### config.mk
export PLATFORM = ihp-sg13g2
export DESIGN_NAME = wb_arbiter_flat
export DESIGN_NICKNAME = d
export VERILOG_FILES = /design/src/rtl/wb_arbiter_pkg.sv /design/src/rtl/wb_arbiter_if.sv /design/src/rtl/wb_prio_pick.sv /design/src/rtl/wb_arbiter.sv /design/src/flat_wrapper.sv
export SDC_FILE = /design/constraint.sdc
export NUM_CORES = 1
export LEC_CHECK = 0
export BUFFER_PORTS_ARGS = -buffer_cell sg13g2_buf_2
export CORE_MARGIN = 22
export CORE_UTILIZATION = 35
export DETAILED_ROUTE_END_ITERATION = 10
export HOLD_SLACK_MARGIN = 0.12
export SLEW_MARGIN = 25
export SYNTH_ARGS = -nofsm -noshare
export SYNTH_HDL_FRONTEND = slang
export SYNTH_SLANG_ARGS = --single-unit
### constraint.sdc
create_clock -name clk -period 2 [get_ports clk]
set_clock_uncertainty 0.2 [all_clocks]
set_input_delay 0 -clock clk [delete_from_list [all_inputs] [get_ports clk]]
set_output_delay 0 -clock clk [all_outputs]
set_load 0.01 [all_outputs]
### src/rtl/wb_arbiter_pkg.sv
// ============================================================================
// Module : wb_arbiter_pkg
// Brief  : Shared constants and helpers for the writeback arbiter.
//          XLEN macro (if defined) overrides the default datapath width.
// Rev    : 1.0
// ============================================================================
`default_nettype none

`ifndef XLEN
`define XLEN 32
`endif

package wb_arbiter_pkg;

    localparam int WB_XLEN = `XLEN;

    localparam int WB_SRC_ALU = 0;
    localparam int WB_SRC_LSU = 1;
    localparam int WB_SRC_MDU = 2;
    localparam int WB_NUM_SRC = 3;
    localparam int REG_ADDR_W = 5;

    // Wide enough to hold the saturation value itself.
    function automatic int cnt_width(input int limit);
        return $clog2(limit + 1);
    endfunction

endpackage

`default_nettype wire

### src/rtl/wb_arbiter_if.sv
// ============================================================================
// Module : wb_arbiter_if
// Brief  : Producer handshake and register-file write port of the arbiter.
// Rev    : 1.0
// ============================================================================
`default_nettype none

interface wb_arbiter_if #(
    parameter int XLEN    = 32,
    parameter int NUM_SRC = 3
);
    logic [NUM_SRC-1:0]      src_valid;
    logic [NUM_SRC-1:0]      src_ready;
    logic [NUM_SRC*5-1:0]    src_rd_addr;
    logic [NUM_SRC*XLEN-1:0] src_rd_data;
    logic [4:0]              rd_addr;
    logic [XLEN-1:0]         rd_data;
    logic                    rd_wen;
    logic                    wb_busy;

    modport slave (
        input  src_valid, src_rd_addr, src_rd_data,
        output src_ready, rd_addr, rd_data, rd_wen, wb_busy
    );

    modport master (
        output src_valid, src_rd_addr, src_rd_data,
        input  src_ready, rd_addr, rd_data, rd_wen, wb_busy
    );
endinterface

`default_nettype wire

### src/rtl/wb_prio_pick.sv
// ============================================================================
// Module : wb_prio_pick
// Brief  : Combinational find-first-set; one-hot grant of the lowest request.
// Rev    : 1.0
// ============================================================================
`default_nettype none

module wb_prio_pick #(
    parameter int N = 3
) (
    input  wire logic [N-1:0] req,
    output logic      [N-1:0] gnt
);
    // Two's-complement trick isolates the least significant set bit.
    assign gnt = req & (~req + N'(1));
endmodule

`default_nettype wire

### src/rtl/wb_arbiter.sv
// ============================================================================
// Module : wb_arbiter
// Brief  : Fixed-priority writeback arbiter with starvation counters and a
//          registered regfile write port. WB_PERF_CNT_EN adds perf counters.
// Rev    : 1.0
// ============================================================================
`default_nettype none

module wb_arbiter
    import wb_arbiter_pkg::*;
#(
    parameter int XLEN         = WB_XLEN,
    parameter int NUM_SRC      = WB_NUM_SRC,
    parameter int STARVE_LIMIT = 4
) (
    input  wire logic        clk,
    input  wire logic        reset,
    wb_arbiter_if.slave      bus
`ifdef WB_PERF_CNT_EN
    ,
    output logic [63:0]      perf_wb_commits,
    output logic [63:0]      perf_wb_stalls
`endif
);
    localparam int CW = cnt_width(STARVE_LIMIT);

    logic [CW-1:0]         wait_cnt [NUM_SRC];
    logic [NUM_SRC-1:0]    urgent_req;
    logic [NUM_SRC-1:0]    urgent_gnt;
    logic [NUM_SRC-1:0]    plain_gnt;
    logic [NUM_SRC-1:0]    grant;
    logic [4:0]            sel_addr;
    logic [XLEN-1:0]       sel_data;

    genvar gi;
    generate
        for (gi = 0; gi < NUM_SRC; gi++) begin : g_src
            assign urgent_req[gi] = bus.src_valid[gi] &&
                                    (wait_cnt[gi] >= CW'(STARVE_LIMIT));

            always_ff @(posedge clk) begin
                if (reset || !bus.src_valid[gi] || grant[gi]) begin
                    wait_cnt[gi] <= '0;
                end else if (wait_cnt[gi] != CW'(STARVE_LIMIT)) begin
                    wait_cnt[gi] <= wait_cnt[gi] + CW'(1);
                end
            end
        end
    endgenerate

    wb_prio_pick #(.N(NUM_SRC)) u_pick_urgent (
        .req (urgent_req),
        .gnt (urgent_gnt)
    );

    wb_prio_pick #(.N(NUM_SRC)) u_pick_plain (
        .req (bus.src_valid),
        .gnt (plain_gnt)
    );

    always_comb begin
        grant = '0;
        if (!reset) begin
            grant = (|urgent_gnt) ? urgent_gnt : plain_gnt;
        end
    end

    assign bus.src_ready = grant;

    always_comb begin
        sel_addr = '0;
        sel_data = '0;
        for (int i = 0; i < NUM_SRC; i++) begin
            if (grant[i]) begin
                sel_addr = bus.src_rd_addr[5*i +: 5];
                sel_data = bus.src_rd_data[XLEN*i +: XLEN];
            end
        end
    end

    // x0 writes still complete the handshake but never reach the regfile.
    always_ff @(posedge clk) begin
        if (reset) begin
            bus.rd_wen  <= 1'b0;
            bus.rd_addr <= '0;
            bus.rd_data <= '0;
        end else begin
            bus.rd_wen <= (|grant) && (sel_addr != 5'd0);
            if (|grant) begin
                bus.rd_addr <= sel_addr;
                bus.rd_data <= sel_data;
            end
        end
    end

    assign bus.wb_busy = (|bus.src_valid) | bus.rd_wen;

`ifdef WB_PERF_CNT_EN
    always_ff @(posedge clk) begin
        if (reset) begin
            perf_wb_commits <= '0;
            perf_wb_stalls  <= '0;
        end else begin
            if (bus.rd_wen) begin
                perf_wb_commits <= perf_wb_commits + 64'd1;
            end
            if (|(bus.src_valid & ~grant)) begin
                perf_wb_stalls <= perf_wb_stalls + 64'd1;
            end
        end
    end
`endif

endmodule

`default_nettype wire

### src/flat_wrapper.sv
// flat-port wrapper written by rule: the top's interface ports become plain ports
module wb_arbiter_flat import wb_arbiter_pkg::*;
#(
    parameter int XLEN         = WB_XLEN,
    parameter int NUM_SRC      = WB_NUM_SRC,
    parameter int STARVE_LIMIT = 4
)
  (clk, reset, bus_src_valid, bus_src_rd_addr, bus_src_rd_data, bus_src_ready, bus_rd_addr, bus_rd_data, bus_rd_wen, bus_wb_busy);
  wb_arbiter_if #(.XLEN(XLEN), .NUM_SRC(NUM_SRC)) bus_i ();
  input  wire logic clk;
  input  wire logic reset;
  input wire logic [$bits(bus_i.src_valid)-1:0] bus_src_valid;
  input wire logic [$bits(bus_i.src_rd_addr)-1:0] bus_src_rd_addr;
  input wire logic [$bits(bus_i.src_rd_data)-1:0] bus_src_rd_data;
  output wire logic [$bits(bus_i.src_ready)-1:0] bus_src_ready;
  output wire logic [$bits(bus_i.rd_addr)-1:0] bus_rd_addr;
  output wire logic [$bits(bus_i.rd_data)-1:0] bus_rd_data;
  output wire logic [$bits(bus_i.rd_wen)-1:0] bus_rd_wen;
  output wire logic [$bits(bus_i.wb_busy)-1:0] bus_wb_busy;
  assign bus_i.src_valid = bus_src_valid;
  assign bus_i.src_rd_addr = bus_src_rd_addr;
  assign bus_i.src_rd_data = bus_src_rd_data;
  assign bus_src_ready = bus_i.src_ready;
  assign bus_rd_addr = bus_i.rd_addr;
  assign bus_rd_data = bus_i.rd_data;
  assign bus_rd_wen = bus_i.rd_wen;
  assign bus_wb_busy = bus_i.wb_busy;
  wb_arbiter #(.XLEN(XLEN), .NUM_SRC(NUM_SRC), .STARVE_LIMIT(STARVE_LIMIT)) u_core (.clk(clk), .reset(reset), .bus(bus_i));
endmodule
### ihp-sg13g2_excerpts/config.mk
# Some lines of ihp-sg13g2/config.mk
# A value set with ?= is a default, which the design's own settings replace.
export DONT_USE_CELLS += \
sg13g2_lgcp_1 \
sg13g2_sighold \
sg13g2_slgcp_1 \
sg13g2_dfrbp_2
export IO_PLACER_V ?= Metal2
export IO_PLACER_H ?= Metal3
export CORE_MARGIN ?= 17.5
export PLACE_DENSITY ?= 0.65
export MIN_ROUTING_LAYER    ?= Metal2
export MAX_ROUTING_LAYER    ?= Metal5
### ihp-sg13g2_excerpts/tech.lef
# Some lines of ihp-sg13g2/lef/sg13g2_tech.lef
LAYER Metal1
  TYPE ROUTING ;
  DIRECTION HORIZONTAL ;
  PITCH 0.42 ;
  WIDTH 0.16 ;
END Metal1
LAYER Metal2
  TYPE ROUTING ;
  DIRECTION VERTICAL ;
  PITCH 0.48 ;
  WIDTH 0.20 ;
END Metal2
LAYER Metal3
  TYPE ROUTING ;
  DIRECTION HORIZONTAL ;
  PITCH 0.42 ;
  WIDTH 0.20 ;
END Metal3
LAYER Metal4
  TYPE ROUTING ;
  DIRECTION VERTICAL ;
  PITCH 0.48 ;
  WIDTH 0.20 ;
END Metal4
LAYER Metal5
  TYPE ROUTING ;
  DIRECTION HORIZONTAL ;
  PITCH 0.42 ;
  WIDTH 0.20 ;
END Metal5
# Some lines of ihp-sg13g2/lef/sg13g2_stdcell.lef
SITE CoreSite
  CLASS CORE ;
  SIZE 0.48 BY 3.78 ;
END CoreSite
### ihp-sg13g2_excerpts/setRC.tcl
# Some lines of ihp-sg13g2/setRC.tcl
# Resistance in kohm and capacitance in pF, per um of wire. Final timing uses extracted values instead.
set_layer_rc -layer Metal2 -resistance 2.53519E-03 -capacitance 1.69121E-04
set_layer_rc -layer Metal3 -resistance 1.54329E-03 -capacitance 1.82832E-04
set_layer_rc -layer Metal4 -resistance 6.31424E-04 -capacitance 1.66454E-04
set_layer_rc -layer Metal5 -resistance 6.84051E-04 -capacitance 8.57431E-05
set_wire_rc -signal -resistance 2.07259E-03 -capacitance 1.73072E-04
set_wire_rc -clock -resistance 2.48603E-03 -capacitance 1.44812E-04
### ihp-sg13g2_excerpts/cells.lib
/* Excerpt of the cell library that the flow read, with its values unchanged. It holds, for a
   selection of cell families, the type with the most total area after synthesis of the first run.
   It also covers part of the worst setup path after synthesis of the first run. Some of that path's
   arcs have their delay table, with only the index points near the path's slews and loads. Of an
   arc's conditions, only those that set its delay on the path are kept. Other cells, attributes and
   tables are omitted. */
/* ihp-sg13g2/lib/sg13g2_stdcell_typ_1p20V_25C.lib */
library (sg13g2_stdcell_typ_1p20V_25C) {
  delay_model : table_lookup;
  capacitive_load_unit (1,pf);
  leakage_power_unit : "1pW";
  time_unit : "1ns";
  voltage_unit : "1V";
  nom_temperature : 25;
  nom_voltage : 1.2;
  operating_conditions (sg13g2_stdcell_typ_1p20V_25C) {
    process : 1;
    temperature : 25;
    voltage : 1.2;
  }
  lu_table_template (TIMING_DELAY_7x7ds1) {
    variable_1 : input_net_transition;
    variable_2 : total_output_net_capacitance;
  }
  cell (sg13g2_a221oi_1) {
    area : 14.5152;
    cell_leakage_power : 157.856;
    pin (Y) {
      direction : "output";
      function : "!((A1*A2)+(B1*B2)+C1)";
      max_capacitance : 0.3;
      timing () {
        related_pin : "B1";
        timing_sense : negative_unate;
        timing_type : combinational;
        when : "(A1 * !A2 * B2 * !C1)";
        cell_rise (TIMING_DELAY_7x7ds1) {
          index_1 ("0.0966, 0.174");
          index_2 ("0.001, 0.0234");
          values ( \
            "0.122105, 0.32595", \
            "0.141586, 0.351917" \
          );
        }
      }
    }
    pin (A1) {
      direction : "input";
      capacitance : 0.00296655;
    }
    pin (A2) {
      direction : "input";
      capacitance : 0.00300247;
    }
    pin (B1) {
      direction : "input";
      capacitance : 0.00292453;
    }
    pin (B2) {
      direction : "input";
      capacitance : 0.00302059;
    }
    pin (C1) {
      direction : "input";
      capacitance : 0.0028559;
    }
  }
  cell (sg13g2_and2_1) {
    area : 9.072;
    pin (X) {
      direction : "output";
      function : "(A*B)";
      max_capacitance : 0.3;
      timing () {
        related_pin : "A";
        timing_sense : positive_unate;
        timing_type : combinational;
        cell_fall (TIMING_DELAY_7x7ds1) {
          index_1 ("0.0186, 0.0966");
          index_2 ("0.001, 0.0234");
          values ( \
            "0.0563805, 0.112298", \
            "0.0899375, 0.147249" \
          );
        }
      }
    }
    pin (A) {
      direction : "input";
      capacitance : 0.00254256;
    }
    pin (B) {
      direction : "input";
      capacitance : 0.00253612;
    }
  }
  cell (sg13g2_buf_1) {
    area : 7.2576;
    pin (X) {
      direction : "output";
      function : "A";
      max_capacitance : 0.3;
      timing () {
        related_pin : "A";
        timing_sense : positive_unate;
        timing_type : combinational;
        cell_fall (TIMING_DELAY_7x7ds1) {
          index_1 ("0.0186, 0.0966, 0.174");
          index_2 ("0.0234, 0.039, 0.0648");
          values ( \
            "0.107891, 0.142774, 0.200168", \
            "0.142136, 0.177085, 0.234525", \
            "0.163464, 0.198522, 0.256115" \
          );
        }
      }
    }
    pin (A) {
      direction : "input";
      capacitance : 0.00226339;
    }
  }
  cell (sg13g2_buf_8) {
    area : 23.5872;
    cell_leakage_power : 692.69;
    pin (X) {
      direction : "output";
      function : "A";
      max_capacitance : 2.4;
    }
    pin (A) {
      direction : "input";
      capacitance : 0.00856578;
    }
  }
  cell (sg13g2_dfrbpq_1) {
    area : 48.9888;
    cell_leakage_power : 510.516;
    pin (Q) {
      direction : "output";
      function : "IQ";
      max_capacitance : 0.3;
      timing () {
        related_pin : "CLK";
        timing_sense : non_unate;
        timing_type : rising_edge;
        cell_rise (TIMING_DELAY_7x7ds1) {
          index_1 ("0.0186, 0.0966, 0.174");
          index_2 ("0.001, 0.0234");
          values ( \
            "0.156312, 0.221556", \
            "0.193883, 0.259702", \
            "0.219552, 0.28525" \
          );
        }
      }
    }
    pin (CLK) {
      direction : "input";
      capacitance : 0.00276968;
    }
    pin (D) {
      direction : "input";
      capacitance : 0.00141962;
    }
    pin (RESET_B) {
      direction : "input";
      capacitance : 0.00508666;
    }
    ff (IQ,IQN) {
      clear : "RESET_B'";
      clocked_on : "CLK";
      next_state : "D";
    }
  }
  cell (sg13g2_inv_1) {
    area : 5.4432;
    cell_leakage_power : 63.0032;
    pin (Y) {
      direction : "output";
      function : "!(A)";
      max_capacitance : 0.3;
    }
    pin (A) {
      direction : "input";
      capacitance : 0.00286745;
    }
  }
  cell (sg13g2_nand2_1) {
    area : 7.2576;
    cell_leakage_power : 81.2456;
    pin (Y) {
      direction : "output";
      function : "!(A*B)";
      max_capacitance : 0.3;
    }
    pin (A) {
      direction : "input";
      capacitance : 0.00288593;
    }
    pin (B) {
      direction : "input";
      capacitance : 0.00297812;
    }
  }
  cell (sg13g2_or2_1) {
    area : 9.072;
    pin (X) {
      direction : "output";
      function : "(A+B)";
      max_capacitance : 0.3;
      timing () {
        related_pin : "B";
        timing_sense : positive_unate;
        timing_type : combinational;
        cell_fall (TIMING_DELAY_7x7ds1) {
          index_1 ("0.0186, 0.0966");
          index_2 ("0.001, 0.0234");
          values ( \
            "0.0860163, 0.150795", \
            "0.117977, 0.183621" \
          );
        }
      }
    }
    pin (A) {
      direction : "input";
      capacitance : 0.00246875;
    }
    pin (B) {
      direction : "input";
      capacitance : 0.00229712;
    }
  }
}
# Word-level counts from Yosys, hierarchy flattened
# Memory sizes are Yosys's and may differ from the RTL's.
# Index checks and enable logic that the tools add are counted.
[word_totals]
register_bits = 38
ramBits = 9
output_inout_bits = 42
memories = 1
[classes]
n_addsub = 5
n_lt_le_gt_ge = 3
n_eq_ne = 3
n_mux = 26
n_bitwise = 8
n_reduce_logical = 17
[memory_table]
columns = ["memory", "words", "width", "read_ports", "rd_ports_with_merged_regs", "write_ports", "line", "text"]
rows = [
  ["u_core.wait_cnt", 3, 3, 3, 0, 3, "wb_arbiter.sv:27", "logic [CW-1:0] wait_cnt [NUM_SRC];"],
]
[ops]
columns = ["cell", "count"]
rows = [
  ["$mux W32", 3],
  ["$add A3 B1 Y3 const B", 5],
  ["$mux W1", 15],
  ["$mux W3", 5],
  ["$mux W5", 3],
  ["$ge A3 B3 Y1 const B", 3],
  ["$ne A3 B3 Y1 const B", 3],
  ["$reduce_or A3 Y1", 3],
  ["$and A3 B3 Y3", 2],
  ["$logic_or A1 B1 Y1", 6],
  ["$not A3 Y3", 2],
  ["$reduce_bool A5 Y1", 1],
  ["$logic_and A1 B1 Y1", 4],
  ["$or A1 B1 Y1", 4],
  ["$logic_not A1 Y1", 3],
]

# Longest topological paths before layout
# Gate-level depths: netlist of the first run.
[depth]
word_depth = 13
mapped_depth = 8
depth_no_buf = 5

# Modules after synthesis
# A second synthesis of the first run with hierarchy kept.
[unflattened]
cells_unflattened = 292
hier_area_um2 = 4874.6
[by_module_without_submodules]
columns = ["module", "instances", "cells_per_inst", "area_each_um2", "seq_area_each_um2"]
rows = [
  ["wb_arbiter", 1, 284, 4787.5, 2302.5],
  ["wb_prio_pick", 2, 4, 43.5, 0.0],
]

# Least setup slack after synthesis of the first run
# Ideal clock, no wire load.
[synth_path]
path_kind = "reg2reg"
startpoint = "mem u_core.wait_cnt[1][2] (netlist name)"
endpoint = "reg, netlist name u_core.bus.rd_wen"
setup_time_ns = 0.140
arrival_time_ns = 1.037
required_time_ns = 1.660
path_slack_ns = 0.623
path_stages_with_launch = 8
cell_sequence = "dfrbpq_1 > a22oi_1 > or2_1 > and2_1 > buf_4 > buf_1 > a221oi_1 > nand4_1"
[synth_rtl]
columns = ["element", "line"]
rows = [
  ["start: declaration", "wb_arbiter.sv:27"],
]

# Final worst setup path of the first run
[layout_path]
startpoint = "in reset"
endpoint = "reg, netlist name u_core.bus.rd_addr[4]"
[layout_via]
elab_chain_cells = 4
[layout_lines]
columns = ["element", "line", "text"]
rows = [
  ["start: declaration", "flat_wrapper.sv:11", "input wire logic reset;"],
  ["$mux W3", "wb_arbiter.sv:63", "if (!reset) begin"],
  ["$mux W5 (3 in series)", "wb_arbiter.sv:74", "if (grant[i]) begin"],
]
# Several ways; a longest one is shown, not always the timed one.
# A chain may end at the register's enable or synchronous reset.

# Use of the excerpt's cells after synthesis of the first run
[synth_cell_usage]
columns = ["lib_cell", "count", "total_area_um2"]
rows = [
  ["dfrbpq_1", 47, 2302.5],
  ["a221oi_1", 64, 929.0],
  ["nand2_1", 41, 297.6],
  ["buf_8", 8, 188.7],
  ["inv_1", 29, 157.9],
  ["and2_1", 15, 136.1],
  ["buf_1", 11, 79.8],
  ["or2_1", 2, 18.1],
  ["types not in the excerpt (20)", 51, 633.1],
  ["total", 268, 4742.7],
]

# Cell delays on the worst setup path before layout of the first run
# Ideal clock, no wire load.
[synth_path_start]
path_kind = "reg2reg"
launch_clk_at_ns = 0.0000
[synth_arcs]
columns = ["lib_cell", "pins", "edge_in_out", "input_slew_ns", "fanout", "load_pF", "arc_delay_ns"]
rows = [
  ["dfrbpq_1", "CLK -> Q", "rise -> rise", 0.0000, 6, 0.0188, 0.1992],
  ["a22oi_1", "A2 -> Y", "rise -> fall", 0.0856, 2, 0.0051, 0.0928],
  ["or2_1", "B -> X", "fall -> fall", 0.0620, 4, 0.0113, 0.1337],
  ["and2_1", "A -> X", "fall -> fall", 0.0524, 1, 0.0036, 0.0773],
  ["buf_4", "A -> X", "fall -> fall", 0.0239, 10, 0.0272, 0.0832],
  ["buf_1", "A -> X", "fall -> fall", 0.0356, 10, 0.0358, 0.1430],
  ["a221oi_1", "B1 -> Y", "fall -> rise", 0.1167, 2, 0.0091, 0.2012],
  ["nand4_1", "A -> Y", "rise -> fall", 0.1813, 1, 0.0014, 0.1068],
]
[synth_path_end]
arrival_time_ns = 1.0373
required_time_ns = 1.6602
path_slack_ns = 0.6228

==> out/results.ini, run 1 <==
[route]
via_per_inst=5.521
antenna_violating_nets_post_route=0
drt_wl_total_um=17890
wl_per_cell_um=28.22
drt_iter0_drc=227
drtPass1Iterations=5
drc_errors=0
vias=3500

[logic_synthesis]
synth_area_leaders=dfrbpq_1, a221oi_1, nand2_1, buf_8, inv_1
synth_top_area_frac=0.4855
yosysTopAreaCell=dfrbpq_1
syn_area_um2=4743
syn_inst=268
synth-simple-area-share=0.1484
synth_cell_types=28
yosysWarnings=1
synthFlopType=dfrbpq_1
avgSynthCellArea_um2=17.70
synth_compound_area_frac=0.2257
synth_comb_area_leader=compound AO/OA/AOI/OAI gates
ys_top_cells_by_count=a221oi_1, dfrbpq_1, nand2_1
seq_area_frac_synth=0.4855
synth_xor_area_frac=0.01530
synthMuxAreaShare=0
ys_ff_latch=47
yosysMostFrequentCell=a221oi_1

[clock_tree]
cts_made_buffers=9
clockBufferDepth=2
clock_sinks=47
clk_latency_ns=0.23
path_clk_slew_ns=0.05
cts.htree.levels=3
cts_tree=built
clock-root-buffer=buf_4

[floorplanning]
num_rows=30
n_tap_cell=0
initial_core_util=0.3601
io_pins=158
die_w_um=160.4
dieArea_um2=25730
core_um2=13170
die_h_um=160.4

[global_routing]
globalRouteOverflowTotal=0
grt_use_total=0.08359
antenna_found_initial=0
grt_max_degree=9
grt_pass1_wl_um=23830
grt_pass1_vias=3311

[worst_setup_path]
cp_common_cell=dlygate4sd3_1
worst_path_max_delay_cell=dlygate4sd3_1
worst_ep_required_time_ns=1.90
startpoint_type=input port
critPathMaxStageDelay_ns=0.42
cp_data_arrival_time_ns=1.80
cp-end-kind=flip-flop
crit_chain=dlygate4sd3_1 -> buf_2 -> nor2b_1 -> nand3_1 -> dlygate4sd3_1 -> and2_1 -> dlygate4sd3_1 -> a21oi_1
path_max_fanout=8
worstSetupPathType=input port to flip-flop

[timing]
tns_ns=0
rsz0062_at_grt=false
holdWs_ns=0.09954
drv_fanout=0
relSlewSlack=0.9114
setup_viol=0
fmax_ghz=0.5277
min_period_ns=1.895
tightest_slew_ns=0.2221
slew_violations=0
finalHoldViolCount=0
final.period_utilization=0.9476

[power]
power.leakage_uw=0.3584
peakVddDrop_uv=7098
cellPowerDensity_nw_per_um2=252.1
power_frac_seq=0.617
clkPwrFrac=0.171
power_switching_uw=417.0
p_int_uw=1799
switching_share=0.1882
p_comb_frac=0.212

[hold_path]
hp-class=flip-flop to flip-flop

[placed_design]
place_area_um2=6323
io_buffer_count=157
hpwlAfterDp_um=11760
place_congestion=0.5942

[cells_and_area]
drive_gt1_frac=0.2792
fin_nets=751
stdcell_area_um2=8789
insertedDiodeCount=0
areaGrowthSynthToFinish_pct=85.31

[run]
maxCapViolCount=0

[status]
status=finished, final reports clean

==> layer usage <==
metal   routed length, µm  GRT usage  share of wire
Metal2               9749     0.2159           0.54
Metal3               7300     0.1275           0.41
Metal4                837   0.001594          0.047
Metal5                  3          0        0.00017
==> placed cells by master, fill, tap and decap left out, drive strengths merged <==
cell / n
nor3: 2
nor2b: 4
nand2: 41
and2: 15
or3: 2
dfrbpq: 47
nand3: 3
or2: 2
nor2: 8
dlygate4sd3: 141
a22oi: 3
nand3b: 1
nand4: 1
and4: 3
buf: 202
a21oi: 10
xor2: 1
a21o: 1
a221oi: 64
inv: 30
xnor2: 4
tiehi: 47
nand2b: 2
==> worst paths after layout <==
check | startpoint | end | slack, ns | cells after the start
min | u_core.bus.rd_addr[2]$_SDFFE_PP0P_ | u_core.bus.rd_addr[2]$_SDFFE_PP0P_ | 0.1 | 2
max | reset | u_core.bus.rd_addr[4]$_SDFFE_PP0P_ | 0.10 | 8
min reg2reg | u_core.bus.rd_addr[2]$_SDFFE_PP0P_ | u_core.bus.rd_addr[2]$_SDFFE_PP0P_ | 0.1 | 2
max reg2reg | u_core.wait_cnt[1][2]$_SDFFCE_PN0P_ | u_core.bus.rd_addr[4]$_SDFFE_PP0P_ | 0.11 | 7
==> worst max-delay path, delay by kind of cell <==
kind | cells | cell delay, ns
AO/OA/AOI/OAI | 1 | 0.08
AND/OR/NAND/NOR | 3 | 0.44
buffers and inverters | 4 | 1.29
==> through the flow <==
step | power [µW] | cells | utilization | setup WS [ns]
after global placement | 1666 | 481 | 0.4800 | 0.3346
after detailed placement | 1672 | 481 | 0.4800 | 0.2773
after CTS | 2159 | 592 | 0.6156 | 0.005404
after global routing | 2296 | 634 | 0.6672 | 0.02477
final | 2216 | 634 | 0.6672 | 0.1049
after floorplan | 1539 | 314 | - | 0.6228
==> cells by family (layout without fill, tap and decap cells) <==
kind of cell / Yosys count / in the layout
other: 1 / 47
xor gates and xnor gates: 5 / 5
DFF: 47 / 47
AOI/OAI and AO/OA: 78 / 78
buffers and inverters: 53 / 373
and+or+nand+nor: 84 / 84
==> repair_timing <==
item,4_1_cts,5_1_grt
hold endpoints to repair,48,33
setup buffers,0,2
endpoints found under the setup margin,0,8
gates resized for setup,0,5
hold buffers,101,41
==> layout make-up <==
type	instances	area (µm²)
Clock buffer	9	130.6
Clock inverter	1	5.443
Fill cell	623	4384
Inverter	29	157.9
Multi-Input combinational cell	167	1849
Sequential cell	47	2302
Tie cell	47	341.1
Timing Repair Buffer	334	4003
==> power groups by stage <==
| stage | sequential, µW | clock, µW | combinational [µW] |
|---|---|---|---|
| 2_1_floorplan | 1390 | 0 | 147 |
| 3_3_place_gp | 1380 | 0 | 286 |
| 3_5_place_dp | 1380 | 0 | 290 |
| 4_1_cts | 1370 | 388 | 405 |
| 5_1_grt | 1370 | 422 | 505 |
| 6_report | 1370 | 379 | 471 |
==> flip-flops by register name, summed over array words and instances, names as in the netlist <==
| register | cells |
|---|---|
| u_core.wait_cnt | 9 |
| u_core.bus.rd_data | 32 |
| u_core.bus.rd_addr | 5 |
| u_core.bus.rd_wen | 1 |
Power figures use the tool's default switching activity.
==> inputs of run 2 (changes only) <==
==> constraint.sdc (replaced) <==
create_clock -name clk -period 1.9 [get_ports clk]
set_clock_uncertainty 0.2 [all_clocks]
set_input_delay 0 -clock clk [delete_from_list [all_inputs] [get_ports clk]]
set_output_delay 0 -clock clk [all_outputs]
set_load 0.01 [all_outputs]
==> run 2 against run 1 <==
  * Clock power increased by 4%
  * Highest routed layer unchanged
  * Global-route usage increased by 0.088 points
  * Final cell count rose by 0.32%
  * Combinational power up 5.7%
  * Worst setup slack got worse by 0.029 ns
  * Clock-buffer cell count unchanged
  * Die area unchanged
  * Sequential share of layout area decreased by 0.076 points
  * Total power increased by 5.2%
==> out/results.ini, run 2 (synthesis gave the netlist of run 1 again) <==
[worst_setup_path]
cp_data_arrival_time_ns=1.72  ; was 1.80 ns
critPathMaxStageDelay_ns=0.41  ; was 0.42 ns
cp_common_cell=dlygate4sd3_1  ; unchanged
worst_ep_required_time_ns=1.80  ; was 1.90 ns
worst_path_max_delay_cell=dlygate4sd3_1  ; unchanged
cp-end-kind=flip-flop  ; unchanged
crit_chain=dlygate4sd3_1 -> buf_2 -> a22oi_1 -> or2_1 -> nand3_1 -> dlygate4sd3_1 -> and2_1 -> dlygate4sd3_1 -> a21oi_1  ; was dlygate4sd3_1 -> buf_2 -> nor2b_1 -> nand3_1 -> dlygate4sd3_1 -> and2_1 -> dlygate4sd3_1 -> a21oi_1
worstSetupPathType=input port to flip-flop  ; unchanged
startpoint_type=input port  ; unchanged
path_max_fanout=4  ; was 8

[global_routing]
grt_pass1_vias=3402  ; was 3311
globalRouteOverflowTotal=0  ; unchanged
grt_max_degree=9  ; unchanged
grt_use_total=0.08447  ; was 0.08359
antenna_found_initial=0  ; unchanged
grt_pass1_wl_um=24190  ; was 23830 µm

[clock_tree]
path_clk_slew_ns=0.05  ; about the same
clock-root-buffer=buf_4  ; unchanged
cts_tree=built  ; unchanged
clk_latency_ns=0.23  ; about the same
clock_sinks=47  ; unchanged
cts.htree.levels=3  ; unchanged
cts_made_buffers=9  ; unchanged
clockBufferDepth=2  ; unchanged

[route]
drc_errors=0  ; unchanged
vias=3440  ; was 3500
drt_iter0_drc=233  ; was 227
drtPass1Iterations=4  ; was 5
via_per_inst=5.409  ; was 5.521
antenna_violating_nets_post_route=0  ; unchanged
drt_wl_total_um=17630  ; was 17890 µm
wl_per_cell_um=27.72  ; was 28.22 µm

[floorplanning]
die_h_um=160.4  ; unchanged
die_w_um=160.4  ; unchanged
io_pins=158  ; unchanged
n_tap_cell=0  ; unchanged
core_um2=13170  ; unchanged
dieArea_um2=25730  ; unchanged
initial_core_util=0.3601  ; unchanged
num_rows=30  ; unchanged

[timing]
relSlewSlack=0.9112  ; was 0.9114
setup_slack_ns=0.07589  ; was 0.1049 ns
tightest_slew_ns=0.2227  ; was 0.2221 ns
drv_fanout=0  ; unchanged
finalHoldViolCount=0  ; unchanged
slew_violations=0  ; unchanged
final.period_utilization=0.9601
rsz0062_at_grt=false  ; unchanged
fmax_ghz=0.5482
min_period_ns=1.824
setup_viol=0  ; unchanged
tns_ns=0  ; unchanged

[cells_and_area]
largest_reg_flops=32  ; unchanged
mostFrequentLayoutCells=buf_2, dlygate4sd3_1, a221oi_1  ; unchanged
drive_gt1_frac=0.2783  ; was 0.2792
top_register=u_core.bus.rd_data  ; unchanged
areaGrowthSynthToFinish_pct=86.00  ; was 85.31%
layout_commonest_cell=buf_2  ; unchanged
stdcell_area_um2=8822  ; was 8789 µm²
fin_nets=753  ; was 751
insertedDiodeCount=0  ; unchanged
reg.largest.list=u_core.bus.rd_data x32, u_core.wait_cnt x9, u_core.bus.rd_addr x5  ; unchanged

[status]
status=finished, final reports clean  ; unchanged

[placed_design]
io_buffer_count=157  ; unchanged
place_area_um2=6325  ; was 6323 µm²
hpwlAfterDp_um=11800  ; was 11760 µm
pre_cts_ws_ns=0.1890  ; was 0.2773 ns
place_congestion=0.5922  ; was 0.5942

[power]
peakVddDrop_uv=4348  ; was 7098 µV
p_comb_frac=0.213  ; was 0.212
power_switching_uw=435.4  ; was 417.0 µW
cellPowerDensity_nw_per_um2=264.4  ; was 252.1 nW/µm²
power_frac_seq=0.617  ; about the same
p_int_uw=1896  ; was 1799 µW
switching_share=0.1867  ; was 0.1882
clkPwrFrac=0.170  ; was 0.171
power.leakage_uw=0.3580  ; was 0.3584 µW

[hold_path]
hp-class=flip-flop to flip-flop  ; unchanged

[run]
maxCapViolCount=0  ; unchanged

[run 2: metal layers]
| layer | vias to the layer above | GRT usage | wire length [µm] | share of wire |
|---|---|---|---|---|
| Metal1 | 1718 | - | - | - |
| Metal2 | 1575 | 0.2138 | 9298 | 0.53 |
| Metal3 | 144 | 0.1335 | 7516 | 0.43 |
| Metal4 | 3 | 0 | 807 | 0.046 |
| Metal5 | - | 0 | 8 | 0.00045 |
[run 2: worst paths after layout]
check	startpoint	end	slack, ns	depth (start not counted)
setup / recovery	bus_src_valid[2]	u_core.bus.rd_addr[0]$_SDFFE_PP0P_	0.08	9
hold / removal	u_core.bus.rd_addr[1]$_SDFFE_PP0P_	u_core.bus.rd_addr[1]$_SDFFE_PP0P_	0.10	2
setup reg to reg	u_core.wait_cnt[1][2]$_SDFFCE_PN0P_	u_core.bus.rd_addr[0]$_SDFFE_PP0P_	0.09	7
hold reg to reg	u_core.bus.rd_addr[1]$_SDFFE_PP0P_	u_core.bus.rd_addr[1]$_SDFFE_PP0P_	0.10	2
[run 2: final cells by class]
class / instances / area, µm²
Fill cell: 623 / 4351
Timing Repair Buffer: 336 / 4032
Sequential cell: 47 / 2304
Multi-Input combinational cell: 167 / 1851
Tie cell: 47 / 341.1
Inverter: 29 / 157.9
Clock buffer: 9 / 130.6
Clock inverter: 1 / 5.443
[run 2: through the flow]
| stage | total power [µW] | util | std cells | hold slack [ns] |
|---|---|---|---|---|
| final | 2332 | 0.6697 | 636 | 0.1019 |
| after CTS | 2280 | 0.6157 | 592 | -0.1694 |
| after global routing | 2420 | 0.6697 | 636 | 0.1242 |
| after global placement | 1755 | 0.4802 | 481 | -0.01936 |
| after floorplan | 1620 | - | 314 | -0.1215 |
| after detailed placement | 1761 | 0.4802 | 481 | -0.01657 |
[run 2: power groups by stage]
stage               clock network [µW]  registers (µW)  logic (µW)
floorplan                            0            1460         155
global placement                     0            1450         301
detailed placement                   0            1450         306
CTS                                413            1440         431
global route                       443            1440         535
finish                             396            1440         498
[run 2: worst max-delay path: cells and delay by family]
kind / cells / cell delay, ns
buffers and inverters: 4 / 1.25
AND/OR/NAND/NOR: 3 / 0.30
AO/OA/AOI/OAI: 2 / 0.18
[run 2: what timing repair did]
action	4_1_cts	5_1_grt
endpoints found under the hold margin	48	35
setup buffers	0	2
hold buffers	101	43
gates resized for setup	0	5
setup endpoints to repair	0	7
==> inputs of run 3 (changes only) <==
--- a/config.mk
+++ b/config.mk
@@ -6,7 +6,7 @@
 export NUM_CORES = 1
 export LEC_CHECK = 0
 export BUFFER_PORTS_ARGS = -buffer_cell sg13g2_buf_2
-export CORE_MARGIN = 22
+export CORE_MARGIN = 20
 export CORE_UTILIZATION = 35
 export DETAILED_ROUTE_END_ITERATION = 10
 export HOLD_SLACK_MARGIN = 0.12
==> constraint.sdc (replaced) <==
create_clock -name clk -period 1.9 [get_ports clk]
set_clock_uncertainty 0.2 [all_clocks]
set_input_delay 0 -clock clk [delete_from_list [all_inputs] [get_ports clk]]
set_output_delay 0 -clock clk [all_outputs]
set_load 0.02 [all_outputs]
==> run 3 against run 2 <==
  * Sequential power about the same
  * Critical endpoint is now u_core.bus.rd_addr[2]$_SDFFE_PP0P_
  * Final cell count down 0.16%
  * Critical path depth is 1 higher
  * Hold slack better by 0.0062 ns
  * Sequential share of layout area grew 0.14 points
  * Die area is 4.9% lower
  * Critical path type unchanged
  * Combinational power is 5.4% higher
  * Register-to-register slack lost 0.04 ns
==> out/results.ini, run 3 (synthesis gave the netlist of run 1 again) <==
[worst_setup_path]
startpoint_type=input port  ; unchanged
cp_data_arrival_time_ns=1.80  ; was 1.72 ns
cp-end-kind=flip-flop  ; unchanged
path_max_fanout=8  ; was 4
worst_ep_required_time_ns=1.80  ; about the same
worstSetupPathType=input port to flip-flop  ; unchanged

[cells_and_area]
largest_reg_flops=32  ; unchanged
layout_commonest_cell=buf_2  ; unchanged
drive_gt1_frac=0.2787  ; was 0.2783
regArea_um2=2304  ; unchanged
areaGrowthSynthToFinish_pct=85.00  ; was 86.00%
fin_nets=752  ; was 753
multiInputGateArea_um2=1853  ; was 1851 µm²
insertedDiodeCount=0  ; unchanged
layout.filler_cells=613  ; was 623
mostFrequentLayoutCells=buf_2, dlygate4sd3_1, a221oi_1  ; unchanged
stdcell_area_um2=8774  ; was 8822 µm²
top_register=u_core.bus.rd_data  ; unchanged
reg.largest.list=u_core.bus.rd_data x32, u_core.wait_cnt x9, u_core.bus.rd_addr x5  ; unchanged

[hold_path]
hp-class=flip-flop to flip-flop  ; unchanged

[placed_design]
io_buffer_count=157  ; unchanged
hpwlAfterDp_um=11530  ; was 11800 µm
place_congestion=0.5518  ; was 0.5922
place_area_um2=6403  ; was 6325 µm²

[global_routing]
use_metal2=0.2112  ; was 0.2138
globalRouteOverflowTotal=0  ; unchanged
grt_use_metal4=0.001140  ; was 0
busiest_layer=Metal2  ; unchanged
grt_pass1_vias=3268  ; was 3402
grt_pass1_wl_um=22740  ; was 24190 µm
gr-usage-metal3=0.1323  ; was 0.1335
grt_use_total=0.08381  ; was 0.08447
antenna_found_initial=0  ; unchanged
grt_max_degree=9  ; unchanged

[clock_tree]
cts_tree=built  ; unchanged
cts.htree.levels=3  ; unchanged
clock-root-buffer=buf_4  ; unchanged
clk_latency_ns=0.23  ; about the same
path_clk_slew_ns=0.05  ; about the same
clockBufferDepth=2  ; unchanged
cts_made_buffers=9  ; unchanged
clock_sinks=47  ; unchanged

[floorplanning]
num_rows=30  ; unchanged
die_h_um=156.4  ; was 160.4 µm
n_tap_cell=0  ; unchanged
core_um2=13170  ; unchanged
dieArea_um2=24460  ; was 25730 µm²
io_pins=158  ; unchanged
die_w_um=156.4  ; was 160.4 µm
initial_core_util=0.3601  ; unchanged

[status]
status=finished, final reports clean  ; unchanged

[timing]
relSlewSlack=0.9245  ; was 0.9112
final.period_utilization=0.9976  ; was 0.9601
slew_violations=0  ; unchanged
finalHoldViolCount=0  ; unchanged
holdWs_ns=0.1081  ; was 0.1019 ns
tightest_slew_ns=0.1892  ; was 0.2227 ns
fmax_ghz=0.5276  ; was 0.5482 GHz
min_period_ns=1.895  ; was 1.824 ns
setup_viol=0  ; unchanged
drv_fanout=0  ; unchanged

[run]
maxCapViolCount=0  ; unchanged

[power]
cellPowerDensity_nw_per_um2=269.4  ; was 264.4 nW/µm²
power.leakage_uw=0.3610  ; was 0.3580 µW
peakVddDrop_uv=3816  ; was 4348 µV

[route]
via_per_inst=5.394  ; was 5.409
drt_wl_total_um=17490  ; was 17630 µm
vias=3425  ; was 3440
antenna_violating_nets_post_route=0  ; unchanged
wl_per_cell_um=27.54  ; was 27.72 µm
drt_iter0_drc=226  ; was 233
drc_errors=0  ; unchanged
drtPass1Iterations=5  ; was 4

run 3: cell types whose count changed in the layout (fill, tap and decap cells not counted):
cell,previous run,this run
buf_8,0,1
and2_1,13,14
nor2b_2,0,1
dlygate4sd3_1,143,135
buf_1,30,37
buf_4,9,12
and2_2,2,1
buf_2,163,159
nor2b_1,4,3
run 3: where the power goes:
group	internal [µW]	total (µW)	switching, µW
clock network	176	400	224
logic	307	525	218
registers	1420	1440	22.3
total	1900	2360	464
run 3: worst max-delay path, stage by stage:
cell and delay, ns:
buf_2 0.06, dlygate4sd3_1 0.37, or2_1 0.12, a221oi_1 0.14, buf_2 0.13, and2_1 0.10
buf_1 0.19, a221oi_1 0.16, dlygate4sd3_1 0.44, a21oi_1 0.09
run 3: path summary, 6_finish.rpt:
kind | start | end | slack, ns | depth (start not counted)
min | u_core.bus.rd_data[31]$_SDFFE_PP0P_ | u_core.bus.rd_data[31]$_SDFFE_PP0P_ | 0.11 | 2
max | bus_src_valid[1] | u_core.bus.rd_addr[2]$_SDFFE_PP0P_ | 0.005 | 10
max reg2reg | u_core.wait_cnt[0][2]$_SDFF_PN0_ | u_core.bus.rd_wen$_SDFF_PP0_ | 0.05 | 8
min reg2reg | u_core.bus.rd_data[31]$_SDFFE_PP0P_ | u_core.bus.rd_data[31]$_SDFFE_PP0P_ | 0.11 | 2
run 3: routing by layer:
layer / wire [µm] / vias up
Metal5: 0 / -
Metal4: 826 / 0
Metal2: 9303 / 1559
Metal3: 7356 / 148
Metal1: - / 1718
run 3: per-stage QoR:
| stage | TNS [ns] | utilization | total power, µW | setup WS [ns] | std cells |
|---|---|---|---|---|---|
| 2_1_floorplan | 0 | - | 1644 | 0.4921 | 314 |
| 3_5_place_dp | 0 | 0.4861 | 1792 | 0.2847 | 487 |
| 5_1_grt | -0.1109 | 0.6661 | 2447 | -0.05887 | 635 |
| 3_3_place_gp | 0 | 0.4861 | 1790 | 0.3326 | 487 |
| 4_1_cts | 0 | 0.6216 | 2310 | 0.02191 | 598 |
| 6_report | 0 | 0.6661 | 2364 | 0.004509 | 635 |
run 3: layout make-up:
| cell class | count | area share |
|---|---|---|
| repair buffers | 335 | 0.4539 |
| flip-flops and latches | 47 | 0.2626 |
| multi-input cells | 167 | 0.2111 |
| tie cells | 47 | 0.03888 |
| inverters | 29 | 0.01799 |
| clock buffers | 9 | 0.01489 |
| clock inverters | 1 | 0.0006203 |
run 3: what timing repair did:
| item | in CTS | in global routing |
|---|---|---|
| setup endpoints to repair | 0 | 4 |
| setup buffers | 0 | 3 |
| hold buffers | 101 | 35 |
| hold endpoints to repair | 48 | 31 |
| gates resized for setup | 0 | 3 |
